`src/rtl/inc_dec_reg_unit.sv`:
```
// Register-file increment/decrement engine: INR/DCR/LOAD/CLR on NUM_REGS registers,
// three-cycle IDLE/EXEC/WB sequence with Z/N/C flags and a retirement pulse.
module inc_dec_reg_unit #(
   parameter int unsigned DATA_WIDTH = 8,
   parameter int unsigned NUM_REGS   = 4,
   parameter int unsigned REG_ADDR_W = $clog2(NUM_REGS)
) (
   input  logic                  clk,
   input  logic                  reset,
   input  logic                  op_valid_i,
   output logic                  op_ready_o,
   input  logic [1:0]            op_code_i,
   input  logic [REG_ADDR_W-1:0] op_reg_i,
   input  logic [DATA_WIDTH-1:0] op_data_i,
   input  logic [REG_ADDR_W-1:0] rd_addr_i,
   output logic [DATA_WIDTH-1:0] rd_data_o,
   output logic [DATA_WIDTH-1:0] result_o,
   output logic                  flag_zero_o,
   output logic                  flag_negative_o,
   output logic                  flag_carry_o,
   output logic                  instr_complete_o
);

   localparam int unsigned IDX_W = REG_ADDR_W + 1;

   localparam logic [1:0] OP_INR  = 2'b00;
   localparam logic [1:0] OP_DCR  = 2'b01;
   localparam logic [1:0] OP_LOAD = 2'b10;

   typedef enum logic [1:0] {
      ST_IDLE = 2'd0,
      ST_EXEC = 2'd1,
      ST_WB   = 2'd2
   } state_t;

   // Index range check; only matters when NUM_REGS is not a power of two.
   function automatic logic idx_ok(input logic [REG_ADDR_W-1:0] idx);
      return {1'b0, idx} < IDX_W'(NUM_REGS);
   endfunction

   state_t                state;
   logic [DATA_WIDTH-1:0] regs [NUM_REGS];
   logic [1:0]            code_q;
   logic [REG_ADDR_W-1:0] reg_q;
   logic [DATA_WIDTH-1:0] data_q;
   logic                  carry_q;
   logic                  tgt_ok;
   logic [DATA_WIDTH-1:0] tgt_val;
   logic [DATA_WIDTH-1:0] exec_res;
   logic                  exec_carry;

   assign op_ready_o = (state == ST_IDLE);
   assign tgt_ok     = idx_ok(reg_q);

   // Read port sees the pre-write value until the WB edge.
   always_comb begin
      rd_data_o = '0;
      if (idx_ok(rd_addr_i)) begin
         rd_data_o = regs[rd_addr_i];
      end
   end

   // EXEC-stage result and carry/borrow for the latched op.
   always_comb begin
      tgt_val    = '0;
      exec_res   = '0;
      exec_carry = 1'b0;
      if (tgt_ok) begin
         tgt_val = regs[reg_q];
         case (code_q)
            OP_INR: begin
               exec_res   = tgt_val + DATA_WIDTH'(1);
               exec_carry = &tgt_val;
            end
            OP_DCR: begin
               exec_res   = tgt_val - DATA_WIDTH'(1);
               exec_carry = ~|tgt_val;
            end
            OP_LOAD: exec_res = data_q;
            default: exec_res = '0;
         endcase
      end
   end

   always_ff @(posedge clk or posedge reset) begin
      if (reset) begin
         state            <= ST_IDLE;
         for (int i = 0; i < int'(NUM_REGS); i++) begin
            regs[i] <= '0;
         end
         code_q           <= '0;
         reg_q            <= '0;
         data_q           <= '0;
         carry_q          <= 1'b0;
         result_o         <= '0;
         flag_zero_o      <= 1'b0;
         flag_negative_o  <= 1'b0;
         flag_carry_o     <= 1'b0;
         instr_complete_o <= 1'b0;
      end else begin
         instr_complete_o <= 1'b0;
         case (state)
            ST_IDLE: begin
               if (op_valid_i) begin
                  code_q <= op_code_i;
                  reg_q  <= op_reg_i;
                  data_q <= op_data_i;
                  state  <= ST_EXEC;
               end
            end
            ST_EXEC: begin
               result_o <= exec_res;
               carry_q  <= exec_carry;
               state    <= ST_WB;
            end
            ST_WB: begin
               // Out-of-range targets retire without touching registers or flags.
               if (tgt_ok) begin
                  regs[reg_q]     <= result_o;
                  flag_zero_o     <= (result_o == '0);
                  flag_negative_o <= result_o[DATA_WIDTH-1];
                  flag_carry_o    <= carry_q;
               end
               instr_complete_o <= 1'b1;
               state            <= ST_IDLE;
            end
            default: state <= ST_IDLE;
         endcase
      end
   end

endmodule

```
`config.mk`:
```
export PLATFORM = asap7
export DESIGN_NAME = inc_dec_reg_unit
export DESIGN_NICKNAME = d
export VERILOG_FILES = /design/src/rtl/inc_dec_reg_unit.sv
export SDC_FILE = /design/constraint.sdc
export NUM_CORES = 1
export LEC_CHECK = 0
export BUFFER_PORTS_ARGS = -buffer_cell BUFx2_ASAP7_75t_R
export CAP_MARGIN = 5
export CORE_UTILIZATION = 50
export CORNER = BC
export CTS_CLUSTER_SIZE = 25
export DETAILED_ROUTE_END_ITERATION = 8
export PLACE_DENSITY = 0.78
export SLEW_MARGIN = 20
export SYNTH_ARGS = -nofsm -noshare
export SYNTH_HDL_FRONTEND = slang
export SYNTH_SLANG_ARGS = --single-unit
```
`constraint.sdc`:
```
# times in ps, capacitances in fF
create_clock -name clk -period 250 [get_ports clk]
set_input_delay 25 -clock clk [delete_from_list [all_inputs] [get_ports clk]]
set_output_delay 25 -clock clk [all_outputs]
set_load 1 [all_outputs]
```
; ---- Word level (Yosys, flattened, before mapping)
; Index checks and enable logic that the tools add are counted.
[word_totals]
wordCells = 48
ramBits = 0
rom_bits = 0
latch_bits = 0
mem_count = 0
ff_bits = 59
output_inout_bits = 21
[op_classes]
reduce_logical = 8
div = 0
n_mux = 14
bitwise = 2
n_lt_le_gt_ge = 3
n_shift = 0
mul = 0
n_eq_ne = 5
addsub = 2
[ops]
columns = cell, n
row1 = $mux 8, 5
row2 = $bmux 8 s2, 2
row3 = $bwmux 32, 1
row4 = $pmux 8 s3, 1
row5 = $demux 8 s2, 1
row6 = $add 8x1->8 const B, 1
row7 = $logic_not 8->1, 1
row8 = $reduce_and 8->1, 1
row9 = $reduce_or 8->1, 1
row10 = $sub 8x1->8 const B, 1
row11 = $ge 3x3->1 const B, 2
row12 = $not 2->3, 2
row13 = $eq 2x1->1 const B, 2
row14 = $eq 2x2->1 const B, 2
row15 = $logic_not 2->1, 2
row16 = $pmux 2 s2, 1
row17 = $lt 3x1->1 const B, 1
row18 = $mux 2, 1
row19 = $ne 2x2->1 const B, 1
row20 = $pmux 1 s2, 1
row21 = $reduce_and 2->1, 1
row22 = $logic_and 1x1->1, 1
row23 = $logic_not 1->1, 1
row24 = $mux 1, 1

; ---- Longest topological paths before layout
; Gate-level depths: netlist of the first run.
[depth]
depth_word = 7
mapped_depth = 11

; ---- Least setup slack after synthesis of the first run
; Ideal clock, no wire load.
[synth_path]
kind = reg2reg
start = reg reg_q[0]
end = reg result_o[4]
setup_ps = 15.3
arrival_ps = 259.3
path_stages_with_launch = 12
path_buffers = 2
slack_ps = -24.7
required_ps = 234.7
path_cell_list = DFFASRHQNx1 > BUFx6f > INVx4 > BUFx6f > AO211x2 > AND2x2 > FAx1 > OR2x2 > OR5x1 > AO21x1 > AO21x1 > AOI22x1
[synth_between]
elab_chain_len = 6
[synth_lines]
columns = item, line
row1 = start: declaration, 44  ; logic [REG_ADDR_W-1:0] reg_q;
row2 = start signal: assignment, 106  ; reg_q <= op_reg_i;
row3 = $not 2->3 (not written as such) (*), 69  ; tgt_val = regs[reg_q];
row4 = $bmux 8 s2 (*), 69
row5 = $mux 8 (not written as such) (*) (2 in series), 69
row6 = $sub 8x1->8 / $add 8x1->8 (equally long branches), "76, 72"
row7 = $pmux 8 s3 (*), 70  ; case (code_q)
row8 = end signal: assignment, 112  ; result_o <= exec_res;
row9 = end: declaration, 17  ; output logic [DATA_WIDTH-1:0] result_o,
; Every way passes the cells marked *; elsewhere a longest branch is shown, timed or not. The select of a mux whose other input is x is not followed.
; A chain may end at the register's enable or synchronous reset.

; ---- Final worst setup path of the first run
[layout_path]
start = reg reg_q[0]
end = reg result_o[2]
; The elaborated chain is that of the path after synthesis.

==> summary.md, run 1 <==
| Metric | Value |
|---|---|
| Status | finished with violations |
| Violated checks | negative setup slack |
| Crit path time final | 252.2 ps |
| Number of warnings issued by yosys | 1 |
| Worst clock skew | 3.345 ps |
| Complex-gate fraction of the synthesized area | 29.23% |
| Syn Inst Count | 396 |
| Synth Cell Area | 55.03 um2 |
| Reg clk slew, reported paths | 22 ps |
| CTS root buffer | BUFx2 |
| Post-synthesis cell type count | 34 |
| TritonCTS buffer count | 9 |
| Pre-antenna DRT Iters | 4 |
| DRC | 0 |
| Post-DP HPWL | 847.5 um |
| Share of layout cells above drive strength 1 | 39.13% |
| Final setup fails | 2 |
| Slew of the pin with the lowest slew margin | 145.2 ps |
| Power density cells | 32230 mW/mm2 |
| Drt total wl | 1165 um |
| Hold crit path type | in2reg |
| Die area | 156.0 um2 |
| # H-tree levels | 3 |
| First-pass GRT wire length | 1848 um |
| Slew margin rel. | 54.62% |
| Fmax | 3965 MHz |
| Synth Flop Type | DFFASRHQNx1 |
| Pin count of the biggest net entering global routing | 60 |
| Vias after detailed routing | 4135 |
| Most frequent cell after synthesis | NAND2x1 |
| Simple logic cell fraction of the synthesized area | 21.12% |
| Worst Path Max Fanout | 7 |
| Cells taking the most area after synthesis | DFFASRHQNx1 (41%), NAND2x1 (10%), OA21x2 (9.1%) |
| Final max-slew violation count | 0 |
| Final Hold Fails | 0 |
| CTS tree | built |
| Max_cap viols | 0 |
| Core Area | 106.9 um2 |
| Vias/cell | 6.835 |
| Share of the synthesized area in the top cell type | 40.65% |
| Data required, critical path | 282 ps |
| Final worst slack | -2.187 ps |
| Kind of critical path | reg2reg |
| Fraction of registers with async set/reset | 100.0% |
| Cell row count | 38 |
| Pwr Total | 2.141 mW |
| Number of diodes | 0 |
| # clock sinks | 59 |
| DR iter-0 viols | 118 |
| Routability cong. | 0.6198 |
| Critical path arrival | 284 ps |
| DIE WIDTH | 12.49 um |
| Chip height | 12.49 um |
| Synthesis-to-finish area growth | 20.72% |
| Routed wire per std cell | 1.926 um |
| Register bit total from synthesis | 59 |
| Fill cells | 552 |
| Main combinational cell family by area after synthesis | compound AO/OA/AOI/OAI gates |
| XOR/XNOR Fraction of Synth Area | 0.8744% |
| Sequential area share after synthesis | 40.65% |
| Max IR drop VDD | 0.01056 V |
| Util after Layout | 62.12% |
| Clock Tree Buf Depth | 2 |
| Static Leak | 33.20 nW |
| Gr ovfl total | 0 |
| Worst-skew pair later-pin latency | 45 ps |
| Post-DRT Antenna Nets | 0 |
| Synth Area per Inst | 0.1390 um2 |
| Startpoint types | register |
| I/O pins | 38 |
| Critical Path Sink Type | register |
| Initial core utilization | 51.46% |
| RSZ-0062 raised after global routing | yes |
| Hold Worst Slack | 3.415 ps |
| Synth top cells by count | NAND2x1 (65), DFFASRHQNx1 (59), OA21x2 (49), INVx1 (45), AO21x1 (28) |
| GRT Total Usage | 9.528% |
| Adder-cell share of the synthesized area | 0.3710% |
| Vias in the first global route | 3853 |
| Final nets | 542 |
| Sum Neg Setup Slack | -3.719 ps |
| Synth area leader | DFFASRHQNx1 |
| Port Buffer Count | 37 |
| Period utilization | 100.9% |
power by group:
| group | switching, mW | internal (mW) | leakage [nW] |
|---|---|---|---|
| clock network | 0.126 | 0.152 | 1.28 |
| registers | 0.174 | 0.575 | 7.07 |
| logic | 0.520 | 0.594 | 24.9 |
| total | 0.820 | 1.32 | 33.2 |
state kept, by name (all words and copies together), names as in the netlist, 2 cells and up:
register and flops:
result_o 8, code_q 2, regs 32, reg_q 2
data_q 8, state 2
critical path, stage by stage, from the launching register on:
cell         delay [ps]
DFFASRHQNx1          44
BUFx6f               19
AND2x4               15
AO211x2              19
NAND2x2              11
INVx2                 8
FAx1                 23
BUFx3                21
XNOR2x2              21
XNOR2x2              24
OA211x2              23
AOI21x1               9
layout by cell type (no fill, tap or decap), types with 3 or more instances in the layout:
cell	Yosys	final
BUFx6f	2	3
BUFx2	21	62
OA211x2	20	20
AO221x1	5	5
AND3x1	7	7
TIEHIx1	1	59
AND2x2	13	9
AND2x4	0	4
OR2x2	4	4
AO21x1	28	28
NAND3x1	3	3
INVx1	45	43
OR3x1	8	8
DFFASRHQNx1	59	59
OAI21x1	3	3
NOR2x1	16	16
BUFx3	1	31
AND4x1	9	9
AOI211x1	5	5
AOI22x1	3	3
XNOR2x2	3	3
OA21x2	49	49
AO211x2	10	10
NAND2x1	65	64
AOI21x1	5	5
per-layer routing:
| layer | GRT usage [%] | wire, um | vias to the layer above |
|---|---|---|---|
| M7 | 0 | 0 | - |
| M6 | 0 | 0 | 0 |
| M5 | 3.140 | 39 | 0 |
| M4 | 2.487 | 100 | 47 |
| M3 | 20.12 | 619 | 235 |
| M2 | 20.70 | 405 | 2307 |
| M1 | - | - | 1546 |
cells by family after synthesis:
kind of cell               count (synthesis)
xor gates and xnor gates                   3
AOI/OAI and AO/OA                        133
DFF                                       59
other                                      1
and+or+nand+nor                          128
buffers and inverters                     71
adders and majority gates                  1
area by class of cell:
type / instances / area [um2] / share of cell area (%)
timing repair buffer: 84 / 6.794 / 10.23
clock buffer: 16 / 1.691 / 2.546
tie: 59 / 2.581 / 3.885
sequential: 59 / 22.37 / 33.67
tap: 76 / 2.216 / 3.336
inverter: 46 / 2.100 / 3.161
multi-input combinational: 265 / 28.68 / 43.17
path summary, 6_finish.rpt:
path | start | to | slack, ps | cells past startpoint
worst min-delay path | op_data_i[4] | data_q[4]$_DFFE_PP0P_ | 3 | 3
worst max register to register | reg_q[0]$_DFFE_PP0P_ | result_o[2]$_DFFE_PP0P_ | -2 | 11
worst max-delay path | reg_q[0]$_DFFE_PP0P_ | result_o[2]$_DFFE_PP0P_ | -2 | 11
min in group asynchronous | reset | regs[18]$_DFFE_PP0P_ | 13 | 3
worst min register to register | flag_zero_o$_DFFE_PP0P_ | flag_zero_o$_DFFE_PP0P_ | 48 | 2
max in group asynchronous | reset | flag_negative_o$_DFFE_PP0P_ | 199 | 3
repair_timing:
action	in CTS	in global routing
setup buffers	4	6
endpoints found under the setup margin	2	2
gates resized for setup	3	2
hold buffers	12	1
hold endpoints to repair	12	1
pin swaps	2	10
through the flow:
step / std cells / worst slack [ps] / cell area (um2)
final: 605 / -2.187 / 66.43
after detailed placement: 566 / -9.755 / 62.66
after floorplan: 454 / -11.37 / 57.77
after global placement: 566 / -5.070 / 62.66
after global routing: 605 / -6.656 / 66.43
after CTS: 598 / -4.933 / 65.71
Power figures use the tool's default switching activity.
==> run 2: changes to the inputs <==
CORE_ASPECT_RATIO = 0.5   (was not set)
==> summary.md, run 2 (same netlist as run 1, synthesis figures left out) <==
| Metric | Value |
|---|---|
| Data required, critical path | 282 ps (about the same) |
| Period utilization | 100.0% (-0.87 points) |
| First-pass GRT wire length | 1829 um (-1.0%) |
| Clock Tree Buf Depth | 2 (unchanged) |
| Violated checks | negative setup slack |
| Max_cap viols | 0 (unchanged) |
| Routability cong. | 0.5569 (-10%) |
| Kind of critical path | reg2reg |
| Most common cell after layout, fill and taps aside | NAND2x1 |
| Slew margin rel. | 58.18% (+3.6 points) |
| Initial core utilization | 51.01% (-0.45 points) |
| Synthesis-to-finish area growth | 19.87% |
| Hold Worst Slack | 4.009 ps (+0.5940 ps) |
| Static Leak | 33.40 nW (+0.60%) |
| Post-DRT Antenna Nets | 0 (unchanged) |
| Drt total wl | 1152 um (-1.1%) |
| Worst clock skew | 3.126 ps (-0.2191 ps) |
| RSZ-0062 raised after global routing | yes |
| Final worst slack | -0.0009159 ps (+2.186 ps) |
| Slew of the pin with the lowest slew margin | 133.8 ps (-11.38 ps) |
| Commonest non-fill, non-tap cells in the layout | NAND2x1 (64), DFFASRHQNx1 (59), TIEHIx1 (59) |
| Switching share of power | 37.49% (-0.81 points) |
| Startpoint types | register |
| CTS root buffer | BUFx4 |
| # clock sinks | 59 (unchanged) |
| Biggest register | regs |
| CTS tree | built |
| Routed wire per std cell | 1.979 um (+2.8%) |
| Clock power share | 14.7% (+1.7 points) |
| Critical path arrival | 282 ps (-2 ps) |
| Worst Path Max Fanout | 7 (unchanged) |
| Power density cells | 33120 mW/mm2 (+2.8%) |
| Gr ovfl total | 0 (unchanged) |
| Reg clk slew, reported paths | 14 ps (-7 ps) |
| DRC | 0 (unchanged) |
| Die area | 158.6 um2 (+1.6%) |
| Vias in the first global route | 3665 (-4.9%) |
| GRT Total Usage | 9.242% (-0.29 points) |
| DR iter-0 viols | 159 (+35%) |
| TritonCTS buffer count | 9 (unchanged) |
| Final setup fails | 0 (-2) |
| # H-tree levels | 3 (unchanged) |
| Share of layout cells above drive strength 1 | 39.02% (-0.12 points) |
| Chip height | 9.418 um (-25%) |
| Final nets | 542 (unchanged) |
| Combinational power share | 51.0% (-1.0 points) |
| Vias after detailed routing | 4145 (+0.24%) |
| Sw Pwr | 0.8189 mW (-0.12%) |
| I/O pins | 38 (unchanged) |
| Max reg flops | 32 (unchanged) |
| Crit path time final | 250.0 ps (-2.186 ps) |
| Pin count of the biggest net entering global routing | 60 (unchanged) |
| Largest regs | regs: 32 flops, data_q: 8 flops, result_o: 8 flops |
| Post-DP HPWL | 849.5 um (+0.24%) |
| Max IR drop VDD | 0.007532 V (-29%) |
| Hold crit path type | in2reg |
| Sequential group share of total power | 34.2% (-0.8 points) |
| Util after Layout | 61.15% (-0.97 points) |
| Internal | 1.365 mW (+3.4%) |
| Number of diodes | 0 (unchanged) |
| Pre-antenna DRT Iters | 4 (unchanged) |
| Final max-slew violation count | 0 (unchanged) |
| Vias/cell | 7.122 (+4.2%) |
| Critical Path Sink Type | register |
| Fmax | 4000 MHz (+0.87%) |
| Port Buffer Count | 37 (unchanged) |
| Worst-skew pair later-pin latency | 46 ps (+2 ps) |
| Final Hold Fails | 0 (unchanged) |
| Pwr Total | 2.184 mW (+2.0%) |
| Core Area | 107.9 um2 (+0.87%) |
| DIE WIDTH | 16.84 um (+35%) |
| Sum Neg Setup Slack | 0 ps (+3.719 ps) |
| Status | finished with violations |
| Cell row count | 27 (-29%) |
==> run 2: worst paths after layout <==
| kind | start | to | slack [ps] | cells after the start |
|---|---|---|---|---|
| hold reg to reg | data_q[6]$_DFFE_PP0P_ | data_q[6]$_DFFE_PP0P_ | 48 | 2 |
| setup / recovery | reg_q[0]$_DFFE_PP0P_ | result_o[2]$_DFFE_PP0P_ | -0.0009 | 11 |
| min in group asynchronous | reset | data_q[3]$_DFFE_PP0P_ | 14 | 3 |
| setup reg to reg | reg_q[0]$_DFFE_PP0P_ | result_o[2]$_DFFE_PP0P_ | -0.0009 | 11 |
| max in group asynchronous | reset | regs[23]$_DFFE_PP0P_ | 204 | 3 |
| hold / removal | op_data_i[6] | data_q[6]$_DFFE_PP0P_ | 4 | 3 |
==> run 2: worst max-delay path: stages (launching register included) <==
cell	delay [ps]
DFFASRHQNx1	43
BUFx6f	19
AND2x4	14
AO211x2	18
NAND2x2	12
INVx2	8
FAx1	23
BUFx3	21
XNOR2x2	21
XNOR2x2	24
OA211x2	22
AOI21x1	10
==> run 2: stage by stage <==
stage / setup slack, ps / area [um2] / std cells
2_1_floorplan: -11.37 / 57.77 / 454
3_3_place_gp: -1.050 / 62.31 / 548
6_report: -0.0009159 / 65.96 / 582
4_1_cts: -0.5717 / 65.44 / 577
5_1_grt: -3.975 / 65.96 / 582
3_5_place_dp: -2.253 / 62.31 / 548
==> run 2: layout make-up <==
class,count,area [um2]
Tie cell,59,2.581
Inverter,46,2.100
Timing Repair Buffer,84,6.780
Multi-Input combinational cell,265,28.62
Sequential cell,59,22.37
Clock buffer,15,1.939
Tap cell,54,1.575
Fill cell,568,41.90
==> run 2: repair_timing <==
item / 4_1_cts / 5_1_grt
setup buffers: 2 / 5
hold endpoints to repair: 12 / 0
endpoints found under the setup margin: 2 / 5
gates resized for setup: 3 / 2
hold buffers: 12 / 0
pin swaps: 3 / 7
==> run 2: routing by layer <==
metal	part of all wire, %	wire (um)	global-route usage (%)	vias to the layer above
M1	-	-	-	1545
M2	42	480	23.72	2276
M3	44	512	16.47	294
M4	12	136	2.978	30
M5	2.0	23	2.032	0
M6	0	0	0	0
M7	0	0	0	-
==> run 2: power groups by stage <==
stage               logic, mW  registers (mW)  clock network, mW
CTS                      1.09           0.744              0.322
global route             1.16           0.756              0.333
floorplan               0.887           0.712                  0
detailed placement       1.06           0.750                  0
finish                   1.11           0.748              0.322
global placement         1.05           0.750                  0
==> run 3: changes to the inputs <==
BUFFER_PORTS_ARGS = not set   (was -buffer_cell BUFx2_ASAP7_75t_R)
CORE_UTILIZATION = 40   (was 50)
DONT_BUFFER_PORTS = 1   (was not set)
PLACE_DENSITY = 0.64   (was 0.78)
==> summary.md, run 3 (same netlist as run 1, synthesis figures left out) <==
| Metric | Value |
|---|---|
| Max reg flops | 32 (unchanged) |
| Post-DP HPWL | 878.4 um (+3.4%) |
| Max IR drop VDD | 0.007545 V (+0.18%) |
| CP Cell Sequence | BUFx6f > AND2x2 > AO211x2 > AND2x4 > FAx1 > BUFx3 > XNOR2x2 > XNOR2x2 > OA211x2 > AOI21x1 |
| CTS root buffer | BUFx4 |
| Final max-slew violation count | 0 (unchanged) |
| Fmax | 4066 MHz (+1.6%) |
| DRC | 0 (unchanged) |
| Drt total wl | 1190 um (+3.3%) |
| Pin count of the biggest net entering global routing | 60 (unchanged) |
| Routed wire per std cell | 2.133 um (+7.7%) |
| DIE WIDTH | 18.59 um (+10%) |
| Hold Worst Slack | -1.791 ps (-5.800 ps) |
| Final Hold Fails | 2 (+2) |
| GRT Total Usage | 7.754% (-1.5 points) |
| Slew margin rel. | 52.20% (-6.0 points) |
| Pwr Total | 2.105 mW (-3.7%) |
| Worst Path Max Fanout | 7 (unchanged) |
| Most frequent CP cell | XNOR2x2 |
| Cell row count | 30 (+11%) |
| Biggest register | regs |
| Violated checks | negative hold slack |
| Routability cong. | 0.5821 (+4.5%) |
| Hold crit path type | in2async |
| Port Buffer Count | 0 (-100%) |
| Static Leak | 32.04 nW (-4.1%) |
| Largest regs | regs: 32 flops, data_q: 8 flops, result_o: 8 flops |
| CP max stage cell | DFFASRHQNx1 |
| DR iter-0 viols | 76 (-52%) |
| Most common cell after layout, fill and taps aside | NAND2x1 |
| Vias in the first global route | 3384 (-7.7%) |
| Gr ovfl total | 0 (unchanged) |
| Vias/cell | 7.032 (-1.3%) |
| Critical path arrival | 277 ps (-5 ps) |
| Final nets | 512 (-5.5%) |
| RSZ-0062 raised after global routing | yes |
| Share of layout cells above drive strength 1 | 35.54% (-3.5 points) |
| Slew of the pin with the lowest slew margin | 153.0 ps (+19.12 ps) |
| # H-tree levels | 3 (unchanged) |
| Power density cells | 32940 mW/mm2 (-0.53%) |
| Final setup fails | 0 (unchanged) |
| # clock sinks | 59 (unchanged) |
| Critical Path Sink Type | register |
| Commonest non-fill, non-tap cells in the layout | NAND2x1 (64), DFFASRHQNx1 (59), TIEHIx1 (59) |
| First-pass GRT wire length | 1851 um (+1.2%) |
| Clock Tree Buf Depth | 2 (unchanged) |
| Startpoint types | register |
| Core Area | 133.8 um2 (+24%) |
| TritonCTS buffer count | 9 (unchanged) |
| Post-DRT Antenna Nets | 0 (unchanged) |
| Synthesis-to-finish area growth | 16.11% |
| I/O pins | 38 (unchanged) |
| Vias after detailed routing | 3924 (-5.3%) |
| Reg clk slew, reported paths | 15 ps (about the same) |
| Period utilization | 98.38% (-1.6 points) |
| DP Worst Slack | 0.4219 ps (+2.674 ps) |
| Number of diodes | 0 (unchanged) |
| CTS tree | built |
| Initial core utilization | 41.11% (-9.9 points) |
| Crit path time final | 246.0 ps (-4.040 ps) |
| Kind of critical path | reg2reg |
| Final worst slack | 4.039 ps (+4.040 ps) |
| Worst clock skew | 3.097 ps (-0.02956 ps) |
| Data required, critical path | 281 ps (about the same) |
| Max stage delay on crit path | 43 ps (about the same) |
| Max_cap viols | 0 (unchanged) |
| Die area | 191.3 um2 (+21%) |
| Worst-skew pair later-pin latency | 46 ps (about the same) |
| Pre-antenna DRT Iters | 4 (unchanged) |
| Chip height | 10.29 um (+9.3%) |
| Status | finished with violations |
| Sum Neg Setup Slack | 0 ps (unchanged) |
-- run 3: final cells by class --
| type | instances | area, um2 |
|---|---|---|
| repair buffers | 54 | 4.534 |
| well taps | 60 | 1.750 |
| flip-flops and latches | 59 | 22.37 |
| multi-input cells | 265 | 28.56 |
| tie cells | 59 | 2.581 |
| clock buffers | 15 | 1.983 |
| inverters | 46 | 2.114 |
| fillers | 693 | 69.95 |
-- run 3: path summary, 6_finish.rpt --
path,slack [ps],cells past startpoint,endpoint,startpoint
worst max-delay path,4,10,result_o[2]$_DFFE_PP0P_,reg_q[0]$_DFFE_PP0P_
worst min-delay path,-2,2,data_q[4]$_DFFE_PP0P_,reset
worst max register to register,4,10,result_o[2]$_DFFE_PP0P_,reg_q[0]$_DFFE_PP0P_
worst min register to register,49,2,flag_carry_o$_DFFE_PP0P_,carry_q$_DFFE_PP0P_
max in group asynchronous,210,2,regs[29]$_DFFE_PP0P_,reset
min in group clk,3,3,code_q[0]$_DFFE_PP0P_,op_valid_i
-- run 3: worst max-delay path, delay by kind of cell, from the launching register on --
family,cells,cell delay [ps]
fa+ha+maj,1,20
simple gates,2,32
flops,1,43
buf+inv,2,38
xor+xnor,2,45
compound gates,3,52
-- run 3: layer usage --
metal	wire, um	track usage [%]
M7	0	0
M6	0	0
M5	23	1.547
M4	121	2.809
M3	489	12.45
M2	555	21.61
-- run 3: report_power, final --
part           internal, mW  switching (mW)
clock network         0.198           0.128
logic                 0.536           0.496
registers             0.577           0.170
total                  1.31           0.794
-- run 3: what timing repair did --
item	4_1_cts	5_1_grt
hold buffers	24	1
endpoints found under the hold margin	12	1
setup buffers	1	1
pin swaps	1	4
gates resized for setup	2	1
gates cloned	0	0
endpoints found under the setup margin	2	2
-- run 3: metrics by stage --
stage	hold WS (ps)	std cells	util (%)	instance area [um2]
floorplan	29.88	454	-	57.77
global placement	29.99	516	44.66	59.78
detailed placement	30.07	516	44.66	59.78
CTS	0.8813	556	47.57	63.67
global route	0.3474	558	47.73	63.89
finish	-1.791	558	47.73	63.89
